File: config.mk
export PLATFORM = ihp-sg13g2
export DESIGN_NAME = ifu
export DESIGN_NICKNAME = d
export VERILOG_FILES = /design/src/rtl/ifu_pkg.sv /design/src/rtl/ifu_fifo.sv /design/src/rtl/ifu.sv
export SDC_FILE = /design/constraint.sdc
export NUM_CORES = 1
export LEC_CHECK = 0
export BUFFER_PORTS_ARGS = -buffer_cell sg13g2_buf_4
export CORE_MARGIN = 20
export CORE_UTILIZATION = 30
export DETAILED_ROUTE_END_ITERATION = 8
export GPL_TIMING_DRIVEN = 0
export MAX_ROUTING_LAYER = Metal4
export SYNTH_ARGS = -nofsm -noshare
export SYNTH_HDL_FRONTEND = slang
export SYNTH_SLANG_ARGS = --single-unit
File: constraint.sdc
create_clock -name clk -period 2 [get_ports clk]
set_input_delay 0.1 -clock clk [delete_from_list [all_inputs] [get_ports clk]]
set_output_delay 0.1 -clock clk [all_outputs]
set_load 0.02 [all_outputs]
File: src/rtl/ifu_pkg.sv
// Shared constants and types for the instruction fetch unit.
package ifu_pkg;

  localparam logic [31:0] INST_NOP     = 32'h0000_0013;
  localparam logic [31:0] IFU_RESET_PC = 32'h0000_0000;

  // Execute's PC select encoding; redirect corresponds to PC_JUMP.
  typedef enum logic {
    PC_PLUS4 = 1'b0,
    PC_JUMP  = 1'b1
  } pcsel_e;

  typedef enum logic {
    ST_FETCH = 1'b0,
    ST_HALT  = 1'b1
  } ifu_state_e;

  typedef struct packed {
    logic [31:0] pc;
    logic [31:0] word;
  } fetch_entry_t;

  function automatic logic [31:0] align_word(input logic [31:0] addr);
    return {addr[31:2], 2'b00};
  endfunction

endpackage

File: src/rtl/ifu_fifo.sv
// Synchronous instruction FIFO holding {pc, word}; flush overrides push and pop.
module ifu_fifo
  import ifu_pkg::*;
#(
  parameter int DEPTH = 2
) (
  input  logic                       clk,
  input  logic                       rst,
  input  logic                       push,
  input  fetch_entry_t               push_data,
  input  logic                       pop,
  input  logic                       flush,
  output fetch_entry_t               head,
  output logic [$clog2(DEPTH):0]     count,
  output logic                       empty,
  output logic                       full
);

  localparam int AW = $clog2(DEPTH);
  localparam int CW = AW + 1;

  fetch_entry_t mem [DEPTH];
  logic [AW-1:0] rd_ptr;
  logic [AW-1:0] wr_ptr;
  logic          do_push;
  logic          do_pop;

  assign empty   = (count == '0);
  assign full    = (count == CW'(DEPTH));
  // A push into a full FIFO is legal only when the head leaves in the same cycle.
  assign do_push = push & (!full | pop);
  assign do_pop  = pop & !empty;
  assign head    = mem[rd_ptr];

  always_ff @(posedge clk or posedge rst) begin
    if (rst) begin
      rd_ptr <= '0;
      wr_ptr <= '0;
      count  <= '0;
    end else if (flush) begin
      rd_ptr <= '0;
      wr_ptr <= '0;
      count  <= '0;
    end else begin
      if (do_push) wr_ptr <= wr_ptr + AW'(1);
      if (do_pop)  rd_ptr <= rd_ptr + AW'(1);
      count <= count + CW'(do_push) - CW'(do_pop);
    end
  end

  always_ff @(posedge clk) begin
    if (!flush && do_push) mem[wr_ptr] <= push_data;
  end

endmodule

File: src/rtl/ifu.sv
// Instruction fetch unit: credit-limited in-order fetch, word buffer toward
// decode, and redirect handling with dropping of wrong-path responses.
module ifu
  import ifu_pkg::*;
#(
  parameter logic [31:0] RESET_PC = IFU_RESET_PC,
  parameter int          DEPTH    = 2
) (
  input  logic        clk,
  input  logic        rst,
  input  logic        redirect,
  input  logic [31:0] redirect_pc,
  output logic        imem_req_valid,
  input  logic        imem_req_ready,
  output logic [31:0] imem_req_addr,
  input  logic        imem_rsp_valid,
  input  logic [31:0] imem_rsp_data,
  output logic        inst_valid,
  input  logic        inst_ready,
  output logic [31:0] inst,
  output logic [31:0] inst_pc,
  output logic [31:0] inst_pc4,
  output logic        misaligned
);

  localparam int CW = $clog2(DEPTH) + 1;

  // Handshakes: a transfer happens on a cycle where valid and ready are both
  // high at the rising edge; valid never depends on ready of the same port.

  ifu_state_e   state, state_next;
  logic         armed;
  logic [31:0]  fpc;
  logic [31:0]  rsp_pc;
  logic [CW-1:0] outstanding;
  logic [CW-1:0] drop;
  logic [CW-1:0] fifo_count;
  logic         fifo_empty;
  logic         fifo_full;
  fetch_entry_t head;
  fetch_entry_t push_entry;
  logic         credit_ok;
  logic         bad_target;
  logic         req_fire;
  logic         keep;
  logic         pop;

  assign bad_target = redirect & (redirect_pc[1:0] != 2'b00);
  assign credit_ok  = ({1'b0, fifo_count} + {1'b0, outstanding}) < (CW+1)'(DEPTH);

  always_comb begin
    state_next     = state;
    imem_req_valid = 1'b0;
    inst_valid     = 1'b0;
    case (state)
      ST_FETCH: begin
        // armed holds requests off until the first edge after reset release.
        imem_req_valid = armed & !redirect & credit_ok;
        inst_valid     = !fifo_empty;
        if (bad_target) state_next = ST_HALT;
      end
      ST_HALT: begin
        state_next = ST_HALT;
      end
      default: state_next = ST_FETCH;
    endcase
  end

  assign req_fire      = imem_req_valid & imem_req_ready;
  assign keep          = imem_rsp_valid & (drop == '0) & !redirect & (state == ST_FETCH);
  assign pop           = inst_valid & inst_ready;
  assign push_entry    = '{pc: rsp_pc, word: imem_rsp_data};
  assign imem_req_addr = fpc;
  assign inst          = inst_valid ? head.word : INST_NOP;
  assign inst_pc       = head.pc;
  assign inst_pc4      = head.pc + 32'd4;

  always_ff @(posedge clk or posedge rst) begin
    if (rst) begin
      state       <= ST_FETCH;
      armed       <= 1'b0;
      fpc         <= RESET_PC;
      rsp_pc      <= RESET_PC;
      outstanding <= '0;
      drop        <= '0;
      misaligned  <= 1'b0;
    end else begin
      state       <= state_next;
      armed       <= 1'b1;
      outstanding <= outstanding + CW'(req_fire) - CW'(imem_rsp_valid);
      if (redirect) begin
        fpc    <= align_word(redirect_pc);
        rsp_pc <= align_word(redirect_pc);
        // Everything still in flight after this cycle belongs to the old path.
        drop   <= outstanding - CW'(imem_rsp_valid);
        if (bad_target) misaligned <= 1'b1;
      end else begin
        if (req_fire) fpc <= fpc + 32'd4;
        if (keep) rsp_pc <= rsp_pc + 32'd4;
        if (imem_rsp_valid && drop != '0) drop <= drop - CW'(1);
      end
    end
  end

  ifu_fifo #(.DEPTH(DEPTH)) u_fifo (
    .clk       (clk),
    .rst       (rst),
    .push      (keep),
    .push_data (push_entry),
    .pop       (pop),
    .flush     (redirect),
    .head      (head),
    .count     (fifo_count),
    .empty     (fifo_empty),
    .full      (fifo_full)
  );

  a_no_rsp_underflow: assert property (@(posedge clk) disable iff (rst)
    imem_rsp_valid |-> (outstanding != '0));
  a_drop_bounded: assert property (@(posedge clk) disable iff (rst)
    drop <= outstanding);
  a_no_overflow: assert property (@(posedge clk) disable iff (rst)
    !(keep && fifo_full && !pop));

endmodule
==> results of run 1 <==
## power groups by stage
stage | Clock (mW) | Sequential (mW) | Combinational [mW]
finish | 3.61 | 5.76 | 1.05
global route | 3.83 | 5.78 | 1.14
CTS | 3.66 | 5.76 | 1.04
detailed placement | 0 | 5.80 | 0.951
global placement | 0 | 5.80 | 0.918
floorplan | 0 | 5.79 | 0.532
## synthesized netlist by cell type
master	n	area, sq um
dfrbpq_1	195	9550
mux2_1	170	3080
nand3_1	68	617
buf_1	63	457
nand2_1	61	443
nor2_1	55	399
a21oi_1	50	454
nor2b_1	49	445
o21ai_1	45	408
nand4_1	42	457
xnor2_1	34	494
buf_2	30	272
inv_1	30	163
and2_1	20	181
xor2_1	18	261
a22oi_1	16	174
and4_1	15	218
nor3_1	13	118
nand3b_1	12	152
nand2b_1	11	99.8
a21o_1	10	127
nor4_1	10	109
or4_1	9	131
nor4_2	6	131
or2_1	4	36.3
and3_1	3	38.1
buf_8	3	70.8
a221oi_1	1	14.5
buf_4	1	14.5
mux2_2	1	20.0
nor2_2	1	10.9
or3_1	1	12.7
tiehi	1	7.26
tielo	1	7.26
## registers in the layout, summed over array words and instances (netlist names)
register and count:
armed 1, drop 2, imem_req_addr 30, misaligned 1, outstanding 2, rsp_pc 30
state 1, u_fifo.count 2, u_fifo.mem 124, u_fifo.rd_ptr 1, u_fifo.wr_ptr 1
## cell type report
class                   count  area (sq um)
fillers                  3721         36300
flip-flops and latches    195          9550
multi-input cells         725          8750
repair buffers            349          4810
clock buffers              49          1500
tie cells                 131           951
plain buffers              95           913
inverters                  30           163
clock inverters             3          16.3
## per-stage QoR
step | instance area (sq um) | worst slack (ns) | TNS (ns) | cells | utilization [%]
3_3_place_gp | 22900 | -0.143 | -8.37 | 1370 | 36.4
2_1_floorplan | 20100 | 0.454 | 0 | 1178 | -
6_report | 26700 | 0.0351 | 0 | 1577 | 42.3
4_1_cts | 26400 | -0.0229 | -0.0229 | 1568 | 41.9
3_5_place_dp | 23300 | -0.557 | -14.64 | 1431 | 37.1
5_1_grt | 26700 | -0.0879 | -0.666 | 1577 | 42.3
## metal layers
layer / GRT usage, % / wire, microns / up-vias
Metal1: - / - / 4760
Metal2: 18.1 / 25500 / 4247
Metal3: 12.3 / 22500 / 213
Metal4: 0.287 / 1450 / 0
Metal5: - / 0 / -
## repair_timing
| action | in CTS | in global routing |
|---|---|---|
| setup buffers | 20 | 10 |
| setup endpoints to repair | 76 | 53 |
| hold buffers | 67 | 0 |
| resized for setup | 59 | 28 |
| pin swaps | 9 | 14 |
| endpoints found under the hold margin | 123 | 0 |
## final timing paths
path	from	to	slack [ns]	cells past startpoint
max in group asynchronous	rst	imem_req_addr[14]	1.41	4
hold reg to reg	misaligned	misaligned	0.28	1
hold / removal	redirect	imem_req_addr[31]	0.06	5
setup reg to reg	state	u_fifo.mem[1][4]	0.21	10
min in group asynchronous	rst	u_fifo.wr_ptr	0.16	3
setup / recovery	u_fifo.rd_ptr	inst_pc4[30]	0.04	9
## kinds of logic after synthesis
| kind of cell | synth area share, % |
|---|---|
| buf+inv | 5.10 |
| flops | 49.8 |
| compound gates | 6.14 |
| other cells | 0.0757 |
| xor+xnor | 3.94 |
| simple gates | 18.8 |
| mux | 16.2 |
## worst max-delay path, cell delays in order (launching register included)
cell and delay (ns):
dfrbpq_2 0.21, buf_8 0.09, buf_16 0.07, buf_2 0.08, and4_1 0.15, a21o_1 0.14
nand3_1 0.23, nor4_2 0.23, xor2_1 0.16, buf_4 0.12
==> impl_metrics.py, run 1 <==
metrics = {
    "run_status": {
        "status": "finished, violations left",
        "violations": "max-fanout violations",
    },
    "detailed_routing": {
        "drc_errors": 0,
        "vias": 9220,
        "firstDrtPassIters": 5,
        "viasPerCell": 5.85,
        "post_drt_wl_per_cell_microns": 31.3,
        "drtIter0Drc": 479,
        "ant_nets": 0,
        "drt-total-wl_mm": 49.4,
    },
    "global_route": {
        "global_route.usage.total_pct": 10.4,
        "grt_pass1_wl_mm": 72.6,
        "grt_pass1_vias": 9755,
        "overflow": 0,
        "grt_start_max_net_pins": 17,
        "grt_antenna_before_repair": 0,
    },
    "clock_network": {
        "clk_pin_slew_worst_paths_ns": 0.03,
        "cts_buffers": 49,
        "cts_root_buffer": "buf_8",
        "cts_max_path_buffers": 3,
        "insertion_delay_ns": 0.39,
        "cts_sinks": 195,
        "h-tree-depth": 5,
        "cts_tree": "built",
    },
    "floorplanning": {
        "floorplan.initialDensity_pct": 30.4,
        "die-area_sq_um": 85800,
        "io_pins": 201,
        "die_y_microns": 293,
        "n_tap_cell": 0,
        "fp.dieW_microns": 293,
        "coreArea_sq_um": 63000,
        "rows": 66,
    },
    "placed_design": {
        "portBuffers": 192,
        "gp_congestion": 0.653,
        "place_hpwl_mm": 38.5,
    },
    "setup_path": {
        "critical_path_arrival_ns": 1.86,
        "critPathRequiredTime_ns": 1.90,
        "crit_type": "reg2out",
        "cp-end-kind": "primary output",
        "critical_path.startpoint_type": "flop",
        "critPathMaxFanout": 7,
    },
    "timing": {
        "slew_headroom_pct": 85.4,
        "period_minus_slack_ns": 1.96,
        "holdWs_ns": 0.0631,
        "hold_violations": 0,
        "drv_fanout": 1,
        "setup_violations": 0,
        "worst_slew_pin_slew_ns": 0.365,
        "rsz0062_at_grt": "yes",
        "min_period_over_period_pct": 98.2,
        "max_freq_mhz": 509,
        "finalClockSkew_ns": 0.0151,
        "drv_slew": 0,
    },
    "power_and_ir_drop": {
        "power.density_nw_per_um2": 391,
        "power.total_mw": 10.4,
        "p_sw_mw": 1.88,
        "p_int_mw": 8.53,
        "swShare_pct": 18.1,
        "peakVddDrop_mv": 6.54,
        "pwr-share-comb_pct": 10.1,
        "leakage_nw": 2480,
        "clockPowerShare_pct": 34.7,
        "seq_power_share_pct": 55.3,
    },
    "logic_synthesis": {
        "synth_cells": 1049,
        "netlist_area_sq_um": 19200,
        "ys_ff_latch": 195,
        "ys_types": 34,
        "avgSynthCellArea_sq_um": 18.3,
        "yosysSeqAreaShare_pct": 49.8,
        "ys_warn_count": 1,
    },
    "cells_and_area": {
        "num_antenna_cells": 0,
        "most-common-layout-cells": "buf_4, dfrbpq_1, mux2_1, tiehi, buf_1",
        "fin_nets": 1646,
        "drive_gt1_share_pct": 21.1,
        "layout_commonest_cell": "buf_4",
        "syn2layout_area_growth_pct": 39.0,
    },
    "run": {
        "drv_cap": 0,
    },
    "worst_hold_path": {
        "min_path_type": "in2reg",
    },
}
No activity file was read; power rests on OpenSTA's default activity.
==> run 2: changes to the inputs <==
--- a/config.mk
+++ b/config.mk
@@ -11,6 +11,7 @@
 export DETAILED_ROUTE_END_ITERATION = 8
 export GPL_TIMING_DRIVEN = 0
 export MAX_ROUTING_LAYER = Metal4
+export REMOVE_ABC_BUFFERS = 1
 export SYNTH_ARGS = -nofsm -noshare
 export SYNTH_HDL_FRONTEND = slang
 export SYNTH_SLANG_ARGS = --single-unit
==> run 2 against run 1 <==
Against the previous run:
- the flow finishes with violations (max-fanout violations, negative setup slack)
- sequential power up 0.7%
- die area did not move
- clock skew down 0.0060 ns
- worst hold slack better by 0.13 ns
- fmax decreased by 2.7%
- core utilization is 0.43 points lower
- highest routed layer unchanged
- largest cell class unchanged
- cell area decreased by 1.0%
- critical path depth up 1
==> impl_metrics.py, run 2 (synthesized netlist as in run 1, its figures left out) <==
metrics = {
    "clock_network": {
        "cts_max_path_buffers": 3,
        "clk_pin_slew_worst_paths_ns": 0.03,
        "cts_root_buffer": "buf_8",
        "insertion_delay_ns": 0.38,
        "cts_tree": "built",
        "h-tree-depth": 5,
        "cts_buffers": 49,
        "cts_sinks": 195,
    },
    "floorplanning": {
        "die_y_microns": 293,
        "floorplan.initialDensity_pct": 30.4,
        "io_pins": 201,
        "rows": 66,
        "fp.dieW_microns": 293,
        "coreArea_sq_um": 63000,
        "n_tap_cell": 0,
        "die-area_sq_um": 85800,
    },
    "timing": {
        "setup_ws_ns": -0.0190,
        "period_minus_slack_ns": 2.02,
        "slew_headroom_pct": 75.8,
        "hold_violations": 0,
        "min_period_over_period_pct": 101,
        "setup_violations": 3,
        "max_freq_mhz": 495,
        "finalClockSkew_ns": 0.00908,
        "setup_tns_ns": -0.0394,
        "worst_slew_pin_slew_ns": 0.607,
        "drv_slew": 0,
        "drv_fanout": 1,
        "rsz0062_at_grt": "yes",
    },
    "cells_and_area": {
        "num_antenna_cells": 0,
        "num-fill-cells": 3753,
        "fin_area_sq_um": 26400,
        "syn2layout_area_growth_pct": 37.6,
        "most-common-layout-cells": "buf_4, dfrbpq_1, mux2_1, tiehi, buf_1",
        "fin_nets": 1619,
        "largest-register": "u_fifo.mem",
        "fin_cells": 1550,
        "regArea_sq_um": 9550,
        "layout_commonest_cell": "buf_4",
        "largest_register_ffs": 124,
        "drive_gt1_share_pct": 20.5,
        "multi_input_area_sq_um": 8760,
    },
    "setup_path": {
        "critical-path-top-delay-family": "buffers and inverters",
        "cpMaxStageDelayCell": "nor4_2",
        "critical_path_arrival_ns": 1.92,
        "critPathRequiredTime_ns": 1.90,
        "crit_type": "reg2out",
        "critical_path.startpoint_type": "flop",
        "crit_chain": "buf_8, buf_1, mux2_2, nand4_1, nor4_2, buf_2, buf_1, a21oi_1, a21oi_1, buf_4",
        "critPathMaxStageDelay_ns": 0.26,
        "cp.buffers_inverters": 5,
        "cp-end-kind": "primary output",
        "reg2reg_slack_ns": 0.19,
        "critPathMaxFanout": 7,
    },
    "placed_design": {
        "dp_cells": 1368,
        "place_hpwl_mm": 37.4,
        "gp_congestion": 0.638,
        "portBuffers": 194,
        "placed_cell_area_sq_um": 22800,
    },
    "detailed_routing": {
        "post_drt_wl_per_cell_microns": 31.3,
        "drtIter0Drc": 468,
        "ant_nets": 0,
        "viasPerCell": 5.86,
        "vias": 9080,
        "firstDrtPassIters": 5,
        "drt-total-wl_mm": 48.5,
        "drc_errors": 0,
    },
    "global_route": {
        "grt_start_max_net_pins": 17,
        "grt_pass1_wl_mm": 71.0,
        "global_route.usage.total_pct": 10.1,
        "grt_pass1_vias": 9400,
        "overflow": 0,
        "grt_antenna_before_repair": 0,
    },
    "power_and_ir_drop": {
        "power.density_nw_per_um2": 395,
        "leakage_nw": 2490,
        "peakVddDrop_mv": 7.05,
    },
    "run": {
        "drv_cap": 0,
    },
    "worst_hold_path": {
        "min_path_type": "in2reg",
    },
    "run_status": {
        "status": "finished, violations left",
        "violations": "max-fanout violations, negative setup slack",
    },
}
-- run 2: cell types whose count changed in the layout (fill, tap and decap cells not counted), moves of 2 or more --
cell	delta
nor2_2	-3
nor2_1	+3
mux2_2	+4
buf_16	+2
mux2_1	-4
buf_4	+6
buf_1	-7
buf_2	-17
buf_8	-10
-- run 2: timing repair --
item	in CTS	in global routing
endpoints found under the setup margin	75	74
endpoints found under the hold margin	126	0
resized for setup	52	32
hold buffers	66	0
gates cloned	0	0
setup buffers	46	24
pin swaps	11	26
-- run 2: layout make-up --
type,instances,area share [%]
Clock buffer,49,5.70
Clock inverter,3,0.0619
Inverter,30,0.619
Multi-Input combinational cell,725,33.2
Sequential cell,195,36.2
Tie cell,131,3.60
Timing Repair Buffer,417,20.6
-- run 2: final timing paths --
check | endpoint | start | cells past startpoint
worst max-delay path | inst_pc4[15] | u_fifo.rd_ptr | 10
worst min-delay path | rsp_pc[15] | redirect | 4
worst max register to register | u_fifo.mem[1][37] | state | 9
worst min register to register | misaligned | misaligned | 1
max in group asynchronous | drop[1] | rst | 6
min in group asynchronous | imem_req_addr[31] | rst | 4
-- run 2: tightest hold or removal path, cell delays in order --
cell,delay [ns]
buf_4,0.06
buf_1,0.14
buf_1,0.15
o21ai_1,0.07
-- run 2: per-stage QoR --
stage	setup WS, ns	utilization [%]	hold slack [ns]	power, mW
floorplan	-2.01	-	0.156	6.27
global placement	-4.22	35.1	0.279	6.67
detailed placement	-0.561	36.2	0.280	6.71
CTS	-0.0183	41.3	0.178	10.5
global route	-0.136	41.9	0.196	10.8
finish	-0.0190	41.9	0.189	10.4
-- run 2: power breakdown --
| part | switching [mW] | internal (mW) |
|---|---|---|
| Clock | 1.27 | 2.38 |
| Sequential | 0.187 | 5.61 |
| Combinational | 0.447 | 0.514 |
| Total | 1.91 | 8.51 |
-- run 2: per-layer routing --
metal	wire [microns]	vias up	track usage [%]
Metal4	1240	0	0.0906
Metal1	-	4703	-
Metal2	26000	4186	18.1
Metal3	21300	191	11.5
Metal5	0	-	-
==> run 3: changes to the inputs <==
--- a/config.mk
+++ b/config.mk
@@ -9,7 +9,7 @@
 export CORE_MARGIN = 20
 export CORE_UTILIZATION = 30
 export DETAILED_ROUTE_END_ITERATION = 8
-export GPL_TIMING_DRIVEN = 0
+export GPL_TIMING_DRIVEN = 1
 export MAX_ROUTING_LAYER = Metal4
 export REMOVE_ABC_BUFFERS = 1
 export SYNTH_ARGS = -nofsm -noshare
==> run 3 against run 2 <==
Against the previous run:
- the flow finishes with violations (max-fanout violations)
- flip-flop and latch count is the same
- first-iteration DRC count shrank 24%
- non-clock buffer count shrank 46
- die area is the same
- worst hold slack lost 0.092 ns
- count of clock-buffer cells in the layout is the same
- via count shrank 3.5%
- critical path depth shrank 2
- cell count shrank 3.0%
- clock power shrank 2%
- total power shrank 0.68%
- cell area shrank 2.6%
- critical endpoint is now inst_pc4[30]
- largest cell class unchanged
- highest routed layer unchanged
==> impl_metrics.py, run 3 (synthesized netlist as in run 1, its figures left out) <==
metrics = {
    "floorplanning": {
        "floorplan.initialDensity_pct": 30.4,
        "io_pins": 201,
        "coreArea_sq_um": 63000,
        "die-area_sq_um": 85800,
        "die_y_microns": 293,
        "n_tap_cell": 0,
        "fp.dieW_microns": 293,
        "rows": 66,
    },
    "placed_design": {
        "dp_cells": 1373,
        "place_hpwl_mm": 36.0,
        "gp_congestion": 0.640,
        "portBuffers": 194,
        "place_ws_ns": 0.207,
    },
    "timing": {
        "rsz0062_at_grt": "yes",
        "slew_headroom_pct": 81.7,
        "max_freq_mhz": 505,
        "hold_violations": 0,
        "setup_violations": 0,
        "drv_slew": 0,
        "period_minus_slack_ns": 1.98,
        "setup_tns_ns": 0,
        "worst_slew_pin_slew_ns": 0.459,
        "min_period_over_period_pct": 98.9,
        "drv_fanout": 1,
        "setup_ws_ns": 0.0214,
        "finalClockSkew_ns": 0.00675,
        "holdWs_ns": 0.0975,
    },
    "cells_and_area": {
        "largest_register_ffs": 124,
        "syn2layout_area_growth_pct": 34.1,
        "largest-register": "u_fifo.mem",
        "fin_cells": 1504,
        "most-common-layout-cells": "buf_4, dfrbpq_1, mux2_1, tiehi, buf_1",
        "fin_util_pct": 40.8,
        "fin_nets": 1573,
        "layout_commonest_cell": "buf_4",
        "drive_gt1_share_pct": 19.1,
        "num_antenna_cells": 0,
    },
    "power_and_ir_drop": {
        "power.density_nw_per_um2": 402,
        "peakVddDrop_mv": 10.2,
        "leakage_nw": 2520,
    },
    "setup_path": {
        "cp-end-kind": "primary output",
        "critical_path_arrival_ns": 1.88,
        "crit_chain": "buf_8, buf_2, nand4_1, o21ai_1, nand3_1, nor4_2, xor2_1, buf_4",
        "critPathMaxStageDelay_ns": 0.24,
        "critPathRequiredTime_ns": 1.90,
        "critical_path.startpoint_type": "flop",
        "critical-path-top-delay-family": "simple AND/OR/NAND/NOR gates",
        "reg2reg_slack_ns": 0.25,
        "cp.buffers_inverters": 3,
        "critPathMaxFanout": 8,
        "r2r_start": "state",
        "reg2reg_depth": 8,
        "r2r-end": "u_fifo.mem[0][18]",
        "crit_type": "reg2out",
        "cpMaxStageDelayCell": "nand3_1",
    },
    "global_route": {
        "grt_pass1_vias": 9143,
        "grt_antenna_before_repair": 0,
        "grt_pass1_wl_mm": 66.8,
        "overflow": 0,
        "grt_start_max_net_pins": 17,
        "global_route.usage.total_pct": 9.34,
    },
    "detailed_routing": {
        "vias": 8758,
        "firstDrtPassIters": 4,
        "drc_errors": 0,
        "drtIter0Drc": 355,
        "viasPerCell": 5.82,
        "post_drt_wl_per_cell_microns": 29.7,
        "drt-total-wl_mm": 44.6,
        "ant_nets": 0,
    },
    "run_status": {
        "status": "finished, violations left",
        "violations": "max-fanout violations",
    },
    "clock_network": {
        "cts_root_buffer": "buf_8",
        "cts_max_path_buffers": 3,
        "h-tree-depth": 5,
        "cts_tree": "built",
        "insertion_delay_ns": 0.37,
        "cts_sinks": 195,
        "clk_pin_slew_worst_paths_ns": 0.03,
        "cts_buffers": 49,
    },
    "run": {
        "drv_cap": 0,
    },
    "worst_hold_path": {
        "min_path_type": "in2async",
    },
}
run 3: cell types whose count changed in the layout (fill, tap and decap cells not counted), moves of 2 or more:
cell | previous run | this run
buf_1 | 115 | 87
buf_16 | 21 | 16
buf_2 | 22 | 17
buf_8 | 41 | 36
buf_4 | 201 | 197
nor3_1 | 10 | 13
nor3_2 | 3 | 0
mux2_1 | 164 | 166
mux2_2 | 7 | 5
run 3: where the power goes:
| group | switching (mW) | internal [mW] |
|---|---|---|
| combinational | 0.439 | 0.512 |
| clock | 1.21 | 2.38 |
| sequential | 0.189 | 5.61 |
| total | 1.84 | 8.50 |
run 3: worst register-to-register path, delay by kind of cell, from the launching register on:
| kind | cells | stage delay, ns |
|---|---|---|
| buffers and inverters | 3 | 0.57 |
| AND/OR/NAND/NOR | 3 | 0.45 |
| flip-flops | 1 | 0.23 |
| multiplexers | 1 | 0.23 |
| AO/OA/AOI/OAI | 1 | 0.15 |
run 3: final cells by class:
class,instances,area [sq um]
flip-flops and latches,195,9550
tie cells,131,951
clock buffers,49,1500
multi-input cells,725,8710
inverters,30,163
fillers,3780,37300
clock inverters,3,16.3
repair buffers,371,4810
run 3: what timing repair did:
item / 4_1_cts / 5_1_grt
pin swaps: 5 / 12
hold buffers: 67 / 0
setup buffers: 8 / 4
resized for setup: 11 / 19
endpoints found under the setup margin: 20 / 17
hold endpoints to repair: 124 / 0
run 3: per-stage QoR:
step / area (sq um) / power [mW]
2_1_floorplan: 19300 / 6.27
3_3_place_gp: 22800 / 6.69
3_5_place_dp: 22800 / 6.72
4_1_cts: 25600 / 10.4
5_1_grt: 25700 / 10.7
6_report: 25700 / 10.3
run 3: worst max-delay path by stage:
| stage | from | slack, ns | cells after the start | end |
|---|---|---|---|---|
| 2_1_floorplan | state | -2.01 | 5 | u_fifo.mem[0][0] |
| 3_3_place_gp | u_fifo.rd_ptr | 0.30 | 9 | inst[24] |
| 3_5_place_dp | u_fifo.rd_ptr | 0.21 | 8 | inst_pc4[27] |
| 4_1_cts | u_fifo.rd_ptr | 0.04 | 9 | inst_pc4[30] |
| 5_1_grt | u_fifo.rd_ptr | -0.07 | 8 | inst_pc4[30] |
| 6_report | u_fifo.rd_ptr | 0.02 | 8 | inst_pc4[30] |
run 3: metal layers:
| metal | global-route usage, % | up-vias | wire, microns |
|---|---|---|---|
| Metal1 | - | 4603 | - |
| Metal2 | 16.8 | 3979 | 23800 |
| Metal3 | 10.8 | 176 | 19900 |
| Metal4 | 0.0503 | 0 | 1030 |
| Metal5 | - | - | 0 |
